===== src/rtl/cnt_obi_buf.sv =====
// -----------------------------------------------------------------------------
// cnt_obi_buf -- single-slot OBI request buffer with outstanding-transaction
// credit counter and in-order response FIFO.
//
// An upstream OBI request is captured into a one-entry slot and presented
// downstream one cycle later. Upstream grants are withheld once DEPTH
// transactions are in flight. Downstream responses are queued in a DEPTH-entry
// FIFO and returned upstream in order; OBI responses cannot be back-pressured,
// so the FIFO head is popped every cycle it is valid.
//
// Configuration macro:
//   CNT_OBI_BUF_RSP_BYPASS_EN  when defined, a response arriving while the FIFO
//                              is empty is forwarded upstream combinationally
//                              (zero latency) instead of being queued.
//
// Parameters:
//   AW     address width
//   DW     data width (multiple of 8); BW = DW/8 byte enables
//   DEPTH  maximum outstanding transactions and response FIFO depth (>= 1)
//
// Ports:
//   clk_i, rst_ni                          clock, async active-low reset
//   s_req_i, s_we_i, s_be_i, s_addr_i,
//   s_wdata_i                              upstream request channel
//   s_gnt_o                                upstream grant
//   s_rvalid_o, s_rdata_o                  upstream response channel
//   m_req_o, m_we_o, m_be_o, m_addr_o,
//   m_wdata_o                              downstream request channel
//   m_gnt_i                                downstream grant
//   m_rvalid_i, m_rdata_i                  downstream response channel
//   outstanding_o                          current outstanding-transaction count
// -----------------------------------------------------------------------------
module cnt_obi_buf #(
   parameter  int unsigned AW    = 32,
   parameter  int unsigned DW    = 32,
   parameter  int unsigned DEPTH = 2,
   localparam int unsigned BW    = DW / 8,
   localparam int unsigned CW    = $clog2(DEPTH + 1)
) (
   input  logic          clk_i,
   input  logic          rst_ni,
   // upstream
   input  logic          s_req_i,
   input  logic          s_we_i,
   input  logic [BW-1:0] s_be_i,
   input  logic [AW-1:0] s_addr_i,
   input  logic [DW-1:0] s_wdata_i,
   output logic          s_gnt_o,
   output logic          s_rvalid_o,
   output logic [DW-1:0] s_rdata_o,
   // downstream
   output logic          m_req_o,
   output logic          m_we_o,
   output logic [BW-1:0] m_be_o,
   output logic [AW-1:0] m_addr_o,
   output logic [DW-1:0] m_wdata_o,
   input  logic          m_gnt_i,
   input  logic          m_rvalid_i,
   input  logic [DW-1:0] m_rdata_i,
   // status
   output logic [CW-1:0] outstanding_o
);

   localparam int unsigned PW = (DEPTH > 1) ? $clog2(DEPTH) : 1;

   typedef enum logic {
      SLOT_EMPTY = 1'b0,
      SLOT_FULL  = 1'b1
   } slot_state_e;

   // request slot
   slot_state_e   state_q, state_d;
   logic          we_q, we_d;
   logic [BW-1:0] be_q, be_d;
   logic [AW-1:0] addr_q, addr_d;
   logic [DW-1:0] wdata_q, wdata_d;

   // credit counter
   logic [CW-1:0] outstanding_q, outstanding_d;
   logic          credit;
   logic          gnt;
   logic          s_hs;

   // response FIFO
   logic [DW-1:0] mem_q [DEPTH];
   logic [PW-1:0] wptr_q, wptr_d;
   logic [PW-1:0] rptr_q, rptr_d;
   logic [CW-1:0] count_q, count_d;
   logic          fifo_empty;
   logic          fifo_full;
   logic          push;
   logic          pop;
   logic          rsp_valid;
   logic [DW-1:0] rsp_data;

   function automatic logic [PW-1:0] ptr_inc(input logic [PW-1:0] p);
      return (p == PW'(DEPTH - 1)) ? '0 : p + 1'b1;
   endfunction

   assign credit = (outstanding_q < CW'(DEPTH));
   assign s_hs   = s_req_i && gnt;

   // ---------------------------------------------------------------------------
   // Request slot FSM
   // ---------------------------------------------------------------------------
   // NOTE: every signal assigned in an always_comb gets a default at the top;
   // a path that leaves one unassigned would infer a latch.
   always_comb begin
      state_d = state_q;
      we_d    = we_q;
      be_d    = be_q;
      addr_d  = addr_q;
      wdata_d = wdata_q;
      gnt     = 1'b0;

      case (state_q)
         SLOT_EMPTY: gnt = credit;
         SLOT_FULL: begin
            // A new request may only enter while the current one leaves.
            gnt = m_gnt_i && credit;
            if (m_gnt_i) state_d = SLOT_EMPTY;
         end
         default: state_d = SLOT_EMPTY;
      endcase

      // Handshake overrides the drain: the slot refills in the same cycle.
      if (s_hs) begin
         state_d = SLOT_FULL;
         we_d    = s_we_i;
         be_d    = s_be_i;
         addr_d  = s_addr_i;
         wdata_d = s_wdata_i;
      end
   end

   // NOTE: clocked state uses non-blocking assignments so every register
   // samples pre-edge values regardless of process evaluation order.
   always_ff @(posedge clk_i or negedge rst_ni) begin
      if (!rst_ni) begin
         state_q <= SLOT_EMPTY;
         we_q    <= 1'b0;
         be_q    <= '0;
         addr_q  <= '0;
         wdata_q <= '0;
      end else begin
         state_q <= state_d;
         we_q    <= we_d;
         be_q    <= be_d;
         addr_q  <= addr_d;
         wdata_q <= wdata_d;
      end
   end

   // ---------------------------------------------------------------------------
   // Response FIFO
   // ---------------------------------------------------------------------------
   assign fifo_empty = (count_q == '0);
   assign fifo_full  = (count_q == CW'(DEPTH));
   assign pop        = !fifo_empty;

`ifdef CNT_OBI_BUF_RSP_BYPASS_EN
   // Empty FIFO: the response goes straight through and is never stored.
   assign rsp_valid = !fifo_empty || m_rvalid_i;
   assign rsp_data  = fifo_empty ? m_rdata_i : mem_q[rptr_q];
   assign push      = m_rvalid_i && !fifo_empty && (!fifo_full || pop);
`else
   assign rsp_valid = !fifo_empty;
   assign rsp_data  = mem_q[rptr_q];
   assign push      = m_rvalid_i && (!fifo_full || pop);
`endif

   always_comb begin
      wptr_d  = push ? ptr_inc(wptr_q) : wptr_q;
      rptr_d  = pop  ? ptr_inc(rptr_q) : rptr_q;
      count_d = count_q;
      case ({push, pop})
         2'b10:   count_d = count_q + 1'b1;
         2'b01:   count_d = count_q - 1'b1;
         default: count_d = count_q;
      endcase
   end

   always_ff @(posedge clk_i or negedge rst_ni) begin
      if (!rst_ni) begin
         wptr_q  <= '0;
         rptr_q  <= '0;
         count_q <= '0;
      end else begin
         wptr_q  <= wptr_d;
         rptr_q  <= rptr_d;
         count_q <= count_d;
      end
   end

   // NOTE: the storage array has no reset; stale entries are never visible
   // because the read data is qualified by the occupancy count.
   always_ff @(posedge clk_i) begin
      if (push) mem_q[wptr_q] <= m_rdata_i;
   end

   // ---------------------------------------------------------------------------
   // Outstanding-transaction counter
   // ---------------------------------------------------------------------------
   always_comb begin
      outstanding_d = outstanding_q;
      if (s_hs && !rsp_valid && (outstanding_q != CW'(DEPTH))) begin
         outstanding_d = outstanding_q + 1'b1;
      end else if (!s_hs && rsp_valid && (outstanding_q != '0)) begin
         outstanding_d = outstanding_q - 1'b1;
      end
   end

   always_ff @(posedge clk_i or negedge rst_ni) begin
      if (!rst_ni) outstanding_q <= '0;
      else         outstanding_q <= outstanding_d;
   end

   // ---------------------------------------------------------------------------
   // Outputs. Grant and response valid depend on live inputs, so they are
   // masked by reset directly rather than relying on register state.
   // ---------------------------------------------------------------------------
   assign s_gnt_o       = gnt && rst_ni;
   assign s_rvalid_o    = rsp_valid && rst_ni;
   assign s_rdata_o     = s_rvalid_o ? rsp_data : '0;
   assign m_req_o       = (state_q == SLOT_FULL);
   assign m_we_o        = we_q;
   assign m_be_o        = be_q;
   assign m_addr_o      = addr_q;
   assign m_wdata_o     = wdata_q;
   assign outstanding_o = outstanding_q;

endmodule


===== config.mk =====
export PLATFORM = asap7
export DESIGN_NAME = cnt_obi_buf
export DESIGN_NICKNAME = d
export VERILOG_FILES = /design/src/rtl/cnt_obi_buf.sv
export SDC_FILE = /design/constraint.sdc
export NUM_CORES = 1
export LEC_CHECK = 0
export BUFFER_PORTS_ARGS = -buffer_cell BUFx2_ASAP7_75t_R
export CORE_UTILIZATION = 57
export CORNER = TC
export DETAILED_ROUTE_END_ITERATION = 7
export GPL_TIMING_DRIVEN = 0
export PLACE_DENSITY = 0.84
export SLEW_MARGIN = 20
export SYNTH_ARGS = -nofsm -noshare
export SYNTH_HDL_FRONTEND = slang
export SYNTH_SLANG_ARGS = --single-unit

===== constraint.sdc =====
# times in ps, capacitances in fF
create_clock -name clk_i -period 420 [get_ports clk_i]
set_clock_uncertainty 5 [all_clocks]
set_input_delay 0 -clock clk_i [delete_from_list [all_inputs] [get_ports clk_i]]
set_output_delay 0 -clock clk_i [all_outputs]
set_load 1 [all_outputs]

### After elaboration in Yosys (flattened, before gate mapping)

Memories as Yosys holds them, arrays and structs flattened.
Cells that the tools add are included.

| word-level totals | value |
|---|---|
| input bits | 106 |
| latch bits | 0 |
| logic and storage cells | 51 |
| memories kept | 1 |
| memory bits (writable) | 64 |
| memory bits (read-only) | 0 |
| flip-flop bits (word level) | 76 |

| operators by class | value |
|---|---|
| mux-type cells | 12 |
| magnitude comparators | 1 |
| multipliers | 0 |
| shift operators | 0 |
| $add $sub $neg | 6 |
| equality and inequality tests | 4 |
| bitwise logic cells | 1 |
| divide/modulo/power cells | 0 |
| reductions and logical operators | 17 |

Memory list:

| name | depth | width | rd ports | clocked after Yosys merged registers in | wr ports | line | text |
|---|---|---|---|---|---|---|---|
| mem_q | 2 | 32 | 1 | 0 | 1 | 85 | `logic [DW-1:0] mem_q [DEPTH];` |

Operators by type and width:

| operator | count |
|---|---|
| two-way mux 32 bit | 1 |
| logical AND 1 bit | 9 |
| two-way mux 1 bit | 7 |
| nonzero test 2 bit | 3 |
| adder 2 x 1 -> 2 bit (second input constant) | 2 |
| equality test 2 bit (second input constant) | 2 |
| two-way mux 2 bit | 2 |
| case mux 2 bit (2 select lines) | 1 |
| subtractor 2 x 1 -> 2 bit (second input constant) | 2 |
| logical NOT 1 bit | 3 |
| adder 1 bit (second input constant) | 2 |
| equality test 2 x 1 -> 1 bit (second input constant) | 1 |
| logical NOT 2 bit | 1 |
| less-than comparator 2 bit (second input constant) | 1 |
| != test 2 bit (second input constant) | 1 |
| case mux 1 bit (2 select lines) | 1 |
| logical OR 1 bit | 1 |
| NOT 1 bit | 1 |

### Depth between registers and ports, before layout

Gate-level depths: netlist of run 1.

| logic depth | value |
|---|---|
| depth after elaboration | 9 |
| gate-level depth with buffers | 6 |

### Worst setup path before layout of run 1

OpenSTA, ideal clock, no wires.

| timing path | value |
|---|---|
| kind | flip-flop to flip-flop |
| start | register outstanding_q[1], in the netlist outstanding_o[1] |
| end | register addr_q[10], in the netlist m_addr_o[10] |
| period minus slack after synthesis | 229.9 ps |
| path slack | 190.1 ps |
| data arrival time | 206.1 ps |
| required time | 396.3 ps |
| cell stages (with the launch flop) | 7 |
| path through | DFFASRHQNx1 > OA211x2 > BUFx12f > INVx8 > BUFx12f > BUFx12f > AO21x2 |

| on the way | value |
|---|---|
| word-level cells in the longest chain between the ends | 4 |

Ends and longest elaborated chain:

| element | line | text |
|---|---|---|
| from (decl) | 79 | `logic [CW-1:0] outstanding_q, outstanding_d;` |
| from (signal assigned) | 215 | `else outstanding_q <= outstanding_d;` |
| less-than comparator 2 bit * | 100 | `assign credit = (outstanding_q < CW'(DEPTH));` |
| logical AND 1 bit | 120 | `gnt = m_gnt_i && credit;` |
| case mux 1 bit (2 select lines) * | 116 | `case (state_q)` |
| logical AND 1 bit * | 101 | `assign s_hs = s_req_i && gnt;` |
| to (signal assigned) | 149 | `addr_q <= addr_d;` |
| to (decl) | 75 | `logic [AW-1:0] addr_q, addr_d;` |

Every way passes the cells marked *; elsewhere a longest branch is shown, timed or not.
A chain may end at the register's enable or synchronous reset.

### Worst setup path after layout of run 1

| timing path | value |
|---|---|
| start | input port rst_ni |
| end | output port s_rdata_o[7] |

| on the way | value |
|---|---|
| word-level cells in the longest chain between the ends | 2 |

Ends and longest elaborated chain:

| element | line | text |
|---|---|---|
| from (decl) | 41 | `input logic rst_ni,` |
| logical AND 1 bit | 223 | `assign s_rvalid_o = rsp_valid && rst_ni;` |
| two-way mux 32 bit | 224 | `assign s_rdata_o = s_rvalid_o ? rsp_data : '0;` |
| to (decl) | 50 | `output logic [DW-1:0] s_rdata_o,` |

No other way between the ends.

==> qor_table.md, run 1 <==
| Group | Quantity | Value |
| --- | --- | --- |
| outcome | Status | complete, no violations |
| min path | Worst hold path type | primary input to register |
| floorplan | Placeable core region | 155.6 µm² |
| finish | Filler Cell Count | 240 |
| route | Final wirelength | 3915 µm |
| cts | Clock Root Buffer | BUFx4 |
| route | Final antenna-violating net count | 0 |
| critical path | Worst R2R Path Depth | 7 |
| route | M4 wire length | 597 µm |
| critical path | Startpoint kind of the worst setup timing path | primary input |
| cts | Total clock sinks | 140 |
| sta | Transition time at the pin with the least slew margin | 134.9 ps |
| floorplan | Number of standard-cell rows in the floorplan | 46 |
| flow run | Number of maximum-capacitance violations | 0 |
| finish | Layout Nets | 1502 |
| global routing | Global router's overall resource usage | 15.15% |
| finish | Fraction of final layout cells sized beyond drive strength 1 | 65.08% |
| finish | Most frequent standard cell in the layout excluding fill and tap cells | BUFx2 |
| global routing | Sum of overflow across all layers after global routing | 0 |
| sta | Total negative slack for setup checks | 0 ps |
| sta | Clock period minus final worst setup slack | 348.9 ps |
| power and ir drop | Max rail drop VDD | 5.721 mV |
| sta | Max-Slew Margin vs Limit | 57.84% |
| critical path | Data arrival at the endpoint of the critical path | 344 ps |
| route | Residual DRC | 0 |
| logic synthesis | Synth Area per Inst | 0.1401 µm² |
| critical path | Data required time of the worst path | 415 ps |
| cts | Number of buffers inserted during clock tree synthesis | 17 |
| logic synthesis | Netlist cell types | 24 |
| min path | Worst hold path stage count | 6 |
| power and ir drop | Total power per unit cell area | 15990 nW/µm² |
| critical path | Capturing element type of the critical path | output port |
| sta | Setup repair after global routing missed its margin | false |
| sta | Final Hold Vio Count | 0 |
| place | Routability congestion estimate | 0.5615 |
| sta | Ratio of final minimum period to clock period | 83.07% |
| sta | Max-slew violation count | 0 |
| cts | CTS tree | done |
| cts | Number of gates resized after CTS | 0 |
| cts | Clock insertion delay at the later pin of the skew report | 84 ps |
| route | Average vias per placed instance | 6.991 |
| floorplan | Io pins | 212 |
| route | M3 WL | 2070 µm |
| place | IO buf count | 210 |
| logic synthesis | Synthesized cell area | 89.94 µm² |
| global routing | Pin count of the biggest net entering global routing | 29 |
| critical path | Maximum net fanout on the critical path | 28 |
| critical path | Category of the most critical setup path | primary input to output port |
| logic synthesis | Synthesized flop and latch total | 140 |
| global routing | Wire length of the first global-routing pass | 4004 µm |
| route | Total vias in the final route | 10490 |
| global routing | Vias in the first global route | 7772 |
| sta | Setup ws final | 71.12 ps |
| sta | Count of endpoints failing setup in the final report | 0 |
| cts | Max Root-Sink Buffers | 2 |
| route | DRT M2 WL | 938 µm |
| finish | Area growth from synthesis to final layout | 67.45% |
| logic synthesis | Synthesized netlist cell count | 642 |
| logic synthesis | Synthesis Warnings | 1 |
| floorplan | Starting Density | 57.81% |
| floorplan | DIE AREA | 212.0 µm² |
| power and ir drop | Leakage power summed over all cells | 127.7 nW |
| route | Length of the first detailed-routing pass in iterations | 4 |
| floorplan | Vert. Die Dim | 14.56 µm |
| place | Detailed placer's ending HPWL | 1463 µm |
| place | Setup Slack @ Placement | 172.6 ps |
| cts | Clock-pin slew of the registers on the worst-case setup and hold paths | 18 ps |
| sta | Maximum clock frequency | 2866 MHz |
| route | Initial drt markers | 334 |
| finish | Leading cell types in the layout, fill and taps excluded | BUFx2 (677), INVx1 (108), DFFASRHQNx1 (76), TIEHIx1 (76), AND2x2 (72) |
| finish | Antenna cells | 0 |
| logic synthesis | Fraction of the yosys area taken by sequential cells | 52.78% |
| cts | H-tree level count | 4 |
| floorplan | Horizontal die dimension | 14.56 µm |
| power and ir drop | Power consumption | 2.408 mW |
| route | Wire length per cell after detailed routing | 2.608 µm |
per-layer routing:
metal  part of all wire, %  up-vias  track usage (%)
M7                       0        -                0
M6                       0        0                0
M5                     7.9        2            6.049
M4                      15      300            4.019
M3                      53     1444            32.52
M2                      24     5291            31.23
M1                       -     3457                -
power by group:
group	total [mW]	internal, mW	switching (mW)
Sequential	0.811	0.703	0.108
Clock	0.457	0.285	0.172
Combinational	1.14	0.599	0.540
Total	2.41	1.59	0.820
cell type report:
class | count | area [µm²] | share of cell area, %
Buffer | 42 | 4.520 | 3.001
Clock buffer | 26 | 5.642 | 3.746
Clock inverter | 6 | 0.4374 | 0.2904
Inverter | 109 | 4.870 | 3.233
Multi-Input combinational cell | 350 | 33.04 | 21.94
Sequential cell | 140 | 47.47 | 31.52
Tap cell | 92 | 2.683 | 1.781
Tie cell | 76 | 3.324 | 2.207
Timing Repair Buffer | 660 | 48.62 | 32.28
stage by stage:
stage | utilization [%] | hold slack (ps) | std cells | area [µm²]
after floorplan | - | -26.16 | 717 | 93.22
after global placement | 71.48 | 21.24 | 1019 | 111.2
after detailed placement | 71.90 | 6.368 | 1021 | 111.9
after CTS | 85.74 | -51.43 | 1265 | 133.4
after global routing | 96.80 | 0.6312 | 1501 | 150.6
final | 96.80 | 1.593 | 1501 | 150.6
cells in the mapped netlist, drive strengths merged:
| library cell | instances | area [µm²] |
|---|---|---|
| OA22 | 1 | 0.1458 |
| AO21 | 133 | 12.63 |
| DFFASRHQN | 76 | 28.81 |
| OR2 | 2 | 0.1750 |
| OR4 | 1 | 0.1021 |
| XNOR2 | 4 | 0.6415 |
| OAI21 | 1 | 0.1166 |
| AND3 | 32 | 2.799 |
| NOR2 | 33 | 2.887 |
| BUF | 42 | 4.520 |
| AOI21 | 1 | 0.1166 |
| TIEHI | 1 | 0.04374 |
| INV | 109 | 4.870 |
| OA21 | 1 | 0.1021 |
| DFFHQN | 64 | 18.66 |
| NAND2 | 35 | 3.062 |
| OA211 | 34 | 3.966 |
| AND2 | 72 | 6.299 |
critical path, stage by stage:
cell     delay [ps]
BUFx2            15
BUFx2            17
BUFx2            17
BUFx3            16
BUFx2            17
BUFx2            55
BUFx16f          48
AND2x2           38
BUFx2            34
OA211x2          44
BUFx2            23
flip-flops by register name, summed over array words and instances (netlist names):
name / flops
mem_q: 64
m_addr_o: 32
m_wdata_o: 32
m_be_o: 4
count_q: 2
outstanding_o: 2
m_req_o: 1
m_we_o: 1
rptr_q: 1
wptr_q: 1
logic make-up (layout without fill, tap and decap cells):
family,after synthesis,count (layout),synth area share [%]
buf+inv,151,843,10.44
xor+xnor,4,4,0.7132
other cells,1,76,0.04863
simple gates,175,175,17.04
flops,140,140,52.78
compound gates,171,171,18.98
final timing paths:
check | slack, ps | from | to
setup / recovery | 71 | rst_ni | s_rdata_o[7]
hold / removal | 2 | s_addr_i[19] | m_addr_o[19]
setup reg to reg | 135 | outstanding_o[1] | m_wdata_o[22]
hold reg to reg | 56 | count_q[1] | count_q[1]
max in group asynchronous | 311 | rst_ni | rptr_q
min in group asynchronous | 4 | rst_ni | m_addr_o[30]
timing repair:
action | 4_1_cts | 5_1_grt
endpoints found under the hold margin | 214 | 71
hold buffers | 212 | 236
setup buffers | 0 | 0
setup endpoints to repair | 0 | 0
Power figures use the tool's default switching activity.
==> inputs of run 2 (changes only) <==
CORE_UTILIZATION = 53   (was 57)
PLACE_DENSITY = 0.79   (was 0.84)
clock period = 330 ps   (was 420 ps; I/O delays follow)
==> qor_table.md, run 2 (synthesized netlist as in run 1, its figures left out) <==
| Group | Quantity | Value |
| --- | --- | --- |
| outcome | Status | complete, but fails checks |
| outcome | Violated checks | negative hold slack |
| finish | Sequential cell area | 47.47 µm² |
| floorplan | Horizontal die dimension | 15.03 µm |
| finish | Register name with the most flops | mem_q |
| sta | Final Hold Vio Count | 11 |
| critical path | Data required time of the worst path | 325 ps |
| critical path | Category of the most critical setup path | register to output port |
| critical path | Maximum net fanout on the critical path | 10 |
| route | Final wirelength | 3578 µm |
| cts | Total clock sinks | 140 |
| route | Residual DRC | 0 |
| power and ir drop | Power consumption | 3.032 mW |
| finish | Area growth from synthesis to final layout | 68.99% |
| cts | Max Root-Sink Buffers | 2 |
| sta | Count of endpoints failing setup in the final report | 0 |
| route | Length of the first detailed-routing pass in iterations | 4 |
| route | Average vias per placed instance | 6.645 |
| place | Detailed placer's ending HPWL | 1491 µm |
| cts | Clock insertion delay at the later pin of the skew report | 84 ps |
| sta | Hold slack | -15.51 ps |
| sta | Maximum clock frequency | 3073 MHz |
| critical path | Capturing element type of the critical path | output port |
| critical path | Startpoint kind of the worst setup timing path | register |
| flow run | Number of maximum-capacitance violations | 0 |
| route | M3 WL | 1922 µm |
| global routing | Wire length of the first global-routing pass | 3953 µm |
| critical path | CP Launch Point | count_q[0] |
| route | M4 wire length | 497 µm |
| route | Final antenna-violating net count | 0 |
| sta | Max-Slew Margin vs Limit | 63.27% |
| finish | Filler Cell Count | 443 |
| finish | Count of non-filler cells in the finished layout | 1526 |
| critical path | Critical register-to-register path startpoint | outstanding_o[1] |
| global routing | Pin count of the biggest net entering global routing | 32 |
| finish | Layout Nets | 1525 |
| sta | Total negative slack for setup checks | 0 ps |
| finish | Fraction of final layout cells sized beyond drive strength 1 | 65.71% |
| route | Total vias in the final route | 10140 |
| power and ir drop | Switching power share of the total | 33.11% |
| floorplan | Io pins | 212 |
| power and ir drop | Portion of total power attributed to combinational logic | 48.2% |
| route | Wire length per cell after detailed routing | 2.345 µm |
| power and ir drop | Switching power | 1.004 mW |
| cts | Clock Root Buffer | BUFx4 |
| cts | Number of buffers inserted during clock tree synthesis | 17 |
| place | IO buf count | 210 |
| route | Initial drt markers | 221 |
| cts | H-tree level count | 4 |
| place | Routability congestion estimate | 0.5758 |
| finish | Leading cell types in the layout, fill and taps excluded | BUFx2 (702), INVx1 (108), DFFASRHQNx1 (76), TIEHIx1 (76), AND2x2 (72) |
| cts | CTS tree | done |
| place | Placed instance count | 1023 |
| finish | Most frequent standard cell in the layout excluding fill and tap cells | BUFx2 |
| sta | Transition time at the pin with the least slew margin | 117.5 ps |
| min path | Worst hold path startpoint | m_rdata_i[0] |
| floorplan | Vert. Die Dim | 15.03 µm |
| finish | Antenna cells | 0 |
| global routing | Sum of overflow across all layers after global routing | 0 |
| min path | Worst hold path type | primary input to register |
| finish | Flip-flop count of the largest register, all copies and words added | 64 |
| power and ir drop | Power Internal | 2.028 mW |
| power and ir drop | Leakage power summed over all cells | 129.2 nW |
| sta | Max-slew violation count | 0 |
| finish | Final core utilization | 92.42% |
| global routing | Global router's overall resource usage | 13.77% |
| floorplan | Starting Density | 54.69% |
| power and ir drop | Clock share of power | 18.0% |
| route | DRT M2 WL | 956 µm |
| critical path | Data arrival at the endpoint of the critical path | 320 ps |
| power and ir drop | Flop pwr share | 33.8% |
| sta | Ratio of final minimum period to clock period | 98.60% |
| power and ir drop | Max rail drop VDD | 7.501 mV |
| floorplan | Placeable core region | 164.5 µm² |
| cts | Clock-pin slew of the registers on the worst-case setup and hold paths | 16 ps |
| floorplan | DIE AREA | 225.8 µm² |
| floorplan | Number of standard-cell rows in the floorplan | 47 |
| sta | Clock period minus final worst setup slack | 325.4 ps |
| finish | Combined area of the multi-input logic cells | 33.10 µm² |
| global routing | Vias in the first global route | 7757 |
| power and ir drop | Total power per unit cell area | 19940 nW/µm² |
==> run 2: cell types whose count changed in the layout (fill, tap and decap cells not counted), sizes merged <==
cell and change:
INV -4, BUF +27
==> run 2: timing repair <==
action | in CTS | in global routing
hold buffers | 213 | 256
endpoints found under the hold margin | 214 | 81
resized for setup | 0 | 2
setup endpoints to repair | 0 | 29
setup buffers | 0 | 2
==> run 2: final timing paths <==
path | slack, ps | depth (start not counted) | to
worst min-delay path | -16 | 5 | mem_q[1][0]
worst max register to register | 46 | 7 | m_wdata_o[29]
worst min register to register | 61 | 2 | mem_q[1][14]
worst max-delay path | 5 | 5 | s_rdata_o[27]
min in group asynchronous | 9 | 6 | m_be_o[0]
max in group asynchronous | 220 | 7 | count_q[1]
==> run 2: final cells by class <==
class	instances	area share [%]
tie	76	2.187
clock buffer	30	3.607
inverter	109	3.204
timing repair buffer	683	33.11
multi-input combinational	350	21.77
clock inverter	2	0.09592
tap	94	1.803
sequential	140	31.23
buffer	42	2.983
==> run 2: critical path, stage by stage, from the launching register on <==
cell         delay, ps
DFFASRHQNx1         74
NAND2x2             33
AND2x2              36
BUFx2               36
OA211x2             35
BUFx2               20
==> run 2: stage by stage <==
stage	worst slack, ps	area (µm²)
2_1_floorplan	100.1	93.22
3_3_place_gp	18.96	111.3
3_5_place_dp	83.80	111.9
4_1_cts	4.917	133.1
5_1_grt	-1.774	152.0
6_report	4.622	152.0
==> run 2: per-layer routing <==
layer	global-route usage [%]	vias up
M1	-	3503
M2	29.39	5233
M3	28.88	1205
M4	4.158	198
M5	4.940	2
M6	0	0
M7	0	-
==> run 2: power by group through the flow <==
| stage | clock network (mW) | logic [mW] | registers, mW |
|---|---|---|---|
| 2_1_floorplan | 0 | 0.760 | 1.01 |
| 3_3_place_gp | 0 | 1.04 | 1.01 |
| 3_5_place_dp | 0 | 1.05 | 1.02 |
| 4_1_cts | 0.528 | 1.20 | 1.00 |
| 5_1_grt | 0.552 | 1.50 | 1.03 |
| 6_report | 0.544 | 1.46 | 1.03 |
==> inputs of run 3 (changes only) <==
CELL_PAD_IN_SITES_DETAIL_PLACEMENT = 0   (was not set)
CELL_PAD_IN_SITES_GLOBAL_PLACEMENT = 2   (was not set)
CORE_UTILIZATION = 33   (was 53)
PLACE_DENSITY = 0.78   (was 0.79)
==> qor_table.md, run 3 (synthesized netlist as in run 1, its figures left out) <==
| Group | Quantity | Value |
| --- | --- | --- |
| outcome | Status | complete, but fails checks |
| outcome | Violated checks | negative hold slack |
| floorplan | Placeable core region | 266.8 µm² |
| finish | Fraction of final layout cells sized beyond drive strength 1 | 65.74% |
| finish | Sequential cell area | 47.47 µm² |
| floorplan | DIE AREA | 342.6 µm² |
| power and ir drop | Leakage power summed over all cells | 129.8 nW |
| sta | Count of endpoints failing setup in the final report | 0 |
| sta | Maximum clock frequency | 3158 MHz |
| critical path | Worst R2R Path Depth | 7 |
| finish | Most frequent standard cell in the layout excluding fill and tap cells | BUFx2 |
| floorplan | Io pins | 212 |
| finish | Antenna cells | 0 |
| min path | Destination of the worst hold path | mem_q[1][12] |
| finish | Area growth from synthesis to final layout | 70.87% |
| sta | Total negative slack for setup checks | 0 ps |
| critical path | Family with the most delay on the worst path | buffers and inverters |
| sta | Ratio of final minimum period to clock period | 95.97% |
| cts | Clock-pin slew of the registers on the worst-case setup and hold paths | 16 ps |
| finish | Final core utilization | 57.60% |
| min path | Worst hold path type | primary input to register |
| finish | Register name with the most flops | mem_q |
| finish | Flip-flop count of the largest register, all copies and words added | 64 |
| route | Final wirelength | 2577 µm |
| min path | Worst hold path stage count | 5 |
| cts | Clock Root Buffer | BUFx4 |
| finish | Combined area of the multi-input logic cells | 33.15 µm² |
| floorplan | Horizontal die dimension | 18.51 µm |
| critical path | End of the worst register-to-register path | m_wdata_o[26] |
| place | Area of placed instances | 112.7 µm² |
| finish | Filler Cell Count | 1488 |
| cts | Total clock sinks | 140 |
| route | Residual DRC | 0 |
| finish | Leading cell types in the layout, fill and taps excluded | BUFx2 (704), INVx1 (110), DFFASRHQNx1 (76), TIEHIx1 (76), AND2x2 (71) |
| power and ir drop | Max rail drop VDD | 6.842 mV |
| global routing | Pin count of the biggest net entering global routing | 28 |
| place | IO buf count | 210 |
| cts | Clock insertion delay at the later pin of the skew report | 83 ps |
| route | Length of the first detailed-routing pass in iterations | 4 |
| route | Average vias per placed instance | 5.538 |
| critical path | Critical Path Most Common Cell | BUFx2 |
| critical path | Flop-to-flop setup slack | 55 ps |
| cts | H-tree level count | 4 |
| sta | Setup ws final | 13.31 ps |
| sta | Setup repair after global routing missed its margin | false |
| power and ir drop | Total power per unit cell area | 19110 nW/µm² |
| finish | Layout Nets | 1532 |
| place | Detailed placer's ending HPWL | 1626 µm |
| finish | Count of non-filler cells in the finished layout | 1559 |
| critical path | Category of the most critical setup path | primary input to output port |
| route | M3 WL | 1217 µm |
| critical path | Cell chain of the critical path | BUFx2, BUFx2, BUFx3, BUFx2, BUFx2, BUFx2, BUFx2, BUFx16f, BUFx16f, AND2x4, BUFx3, OA211x2, BUFx2 |
| critical path | Critical path depth | 13 |
| floorplan | Vert. Die Dim | 18.51 µm |
| global routing | Wire length of the first global-routing pass | 3660 µm |
| finish | Design area | 153.7 µm² |
| critical path | Buffers plus inverters on the worst setup path | 11 |
| place | Routability congestion estimate | 0.5499 |
| cts | Max Root-Sink Buffers | 2 |
| sta | Hold slack | -17.01 ps |
| global routing | Vias in the first global route | 7085 |
| cts | Number of buffers inserted during clock tree synthesis | 17 |
| sta | Max-slew violation count | 0 |
| cts | CTS tree | done |
| flow run | Number of maximum-capacitance violations | 0 |
| route | Wire length per cell after detailed routing | 1.653 µm |
| critical path | Slowest cell on crit path | OA211x2 |
| place | Placed instance count | 1049 |
| min path | Worst hold path startpoint | m_rdata_i[12] |
| sta | Max-Slew Margin vs Limit | 61.38% |
| critical path | Critical register-to-register path startpoint | outstanding_o[1] |
| route | Total vias in the final route | 8634 |
| route | Final antenna-violating net count | 0 |
| sta | Transition time at the pin with the least slew margin | 123.6 ps |
| global routing | Global router's overall resource usage | 8.391% |
| critical path | Maximum single-stage delay on the critical path | 41 ps |
| critical path | Data required time of the worst path | 325 ps |
| route | M4 wire length | 243 µm |
| floorplan | Number of standard-cell rows in the floorplan | 60 |
| place | Setup Slack @ Placement | 70.14 ps |
| cts | Total setup buffers inserted after CTS | 0 |
| sta | Final Hold Vio Count | 6 |
| critical path | Capturing element type of the critical path | output port |
| floorplan | Starting Density | 33.71% |
| global routing | Sum of overflow across all layers after global routing | 0 |
| route | DRT M2 WL | 1020 µm |
| sta | Clock period minus final worst setup slack | 316.7 ps |
| critical path | Maximum net fanout on the critical path | 27 |
| power and ir drop | Power consumption | 2.937 mW |
| route | Initial drt markers | 141 |
| critical path | Data arrival at the endpoint of the critical path | 312 ps |
| critical path | Startpoint kind of the worst setup timing path | primary input |
## run 3: changes by cell type in the layout (fill, tap and decap cells not counted), sizes merged
cell | previous run | this run
BUF | 755 | 753
INV | 111 | 119
CKINVDC | 0 | 1
## run 3: cell type report
class                      count  share of cell area, %
sequential                   140                  30.89
timing repair buffer         690                  33.06
buffer                        42                  2.969
tap                          120                  2.277
tie                           76                  2.163
clock buffer                  21                  3.178
multi-input combinational    350                  21.57
inverter                     109                  3.169
clock inverter                11                 0.7210
## run 3: where the power goes
| part | total [mW] | internal, mW | switching [mW] | leakage (nW) |
|---|---|---|---|---|
| clock network | 0.548 | 0.330 | 0.218 | 8.50 |
| registers | 1.00 | 0.894 | 0.105 | 27.7 |
| logic | 1.39 | 0.805 | 0.585 | 93.6 |
| total | 2.94 | 2.03 | 0.909 | 130 |
## run 3: what timing repair did
| item | 4_1_cts | 5_1_grt |
|---|---|---|
| hold buffers | 217 | 261 |
| pin swaps | 0 | 1 |
| hold endpoints to repair | 214 | 77 |
| resized for setup | 1 | 4 |
| endpoints found under the setup margin | 15 | 26 |
## run 3: worst max-delay path by stage
stage                         end        startpoint
floorplan            m_addr_o[10]  outstanding_o[1]
global placement     s_rdata_o[7]            rst_ni
detailed placement  s_rdata_o[13]            rst_ni
CTS                  s_rdata_o[7]            rst_ni
global route        s_rdata_o[25]            rptr_q
finish               s_rdata_o[2]            rst_ni
## run 3: worst register-to-register path, stage by stage (launching register included)
cell,delay [ps]
DFFASRHQNx1,73
OA211x2,54
BUFx12f,24
BUFx6f,30
AND2x2,21
BUFx2,18
AO21x2,24
BUFx2,19
## run 3: layer usage
layer / part of all wire [%] / vias up / track usage (%)
M4: 9.4 / 112 / 2.591
M1: - / 3517 / -
M5: 3.7 / 0 / 2.923
M2: 40 / 4543 / 20.54
M7: 0 / - / 0
M3: 47 / 462 / 15.38
M6: 0 / 0 / 0
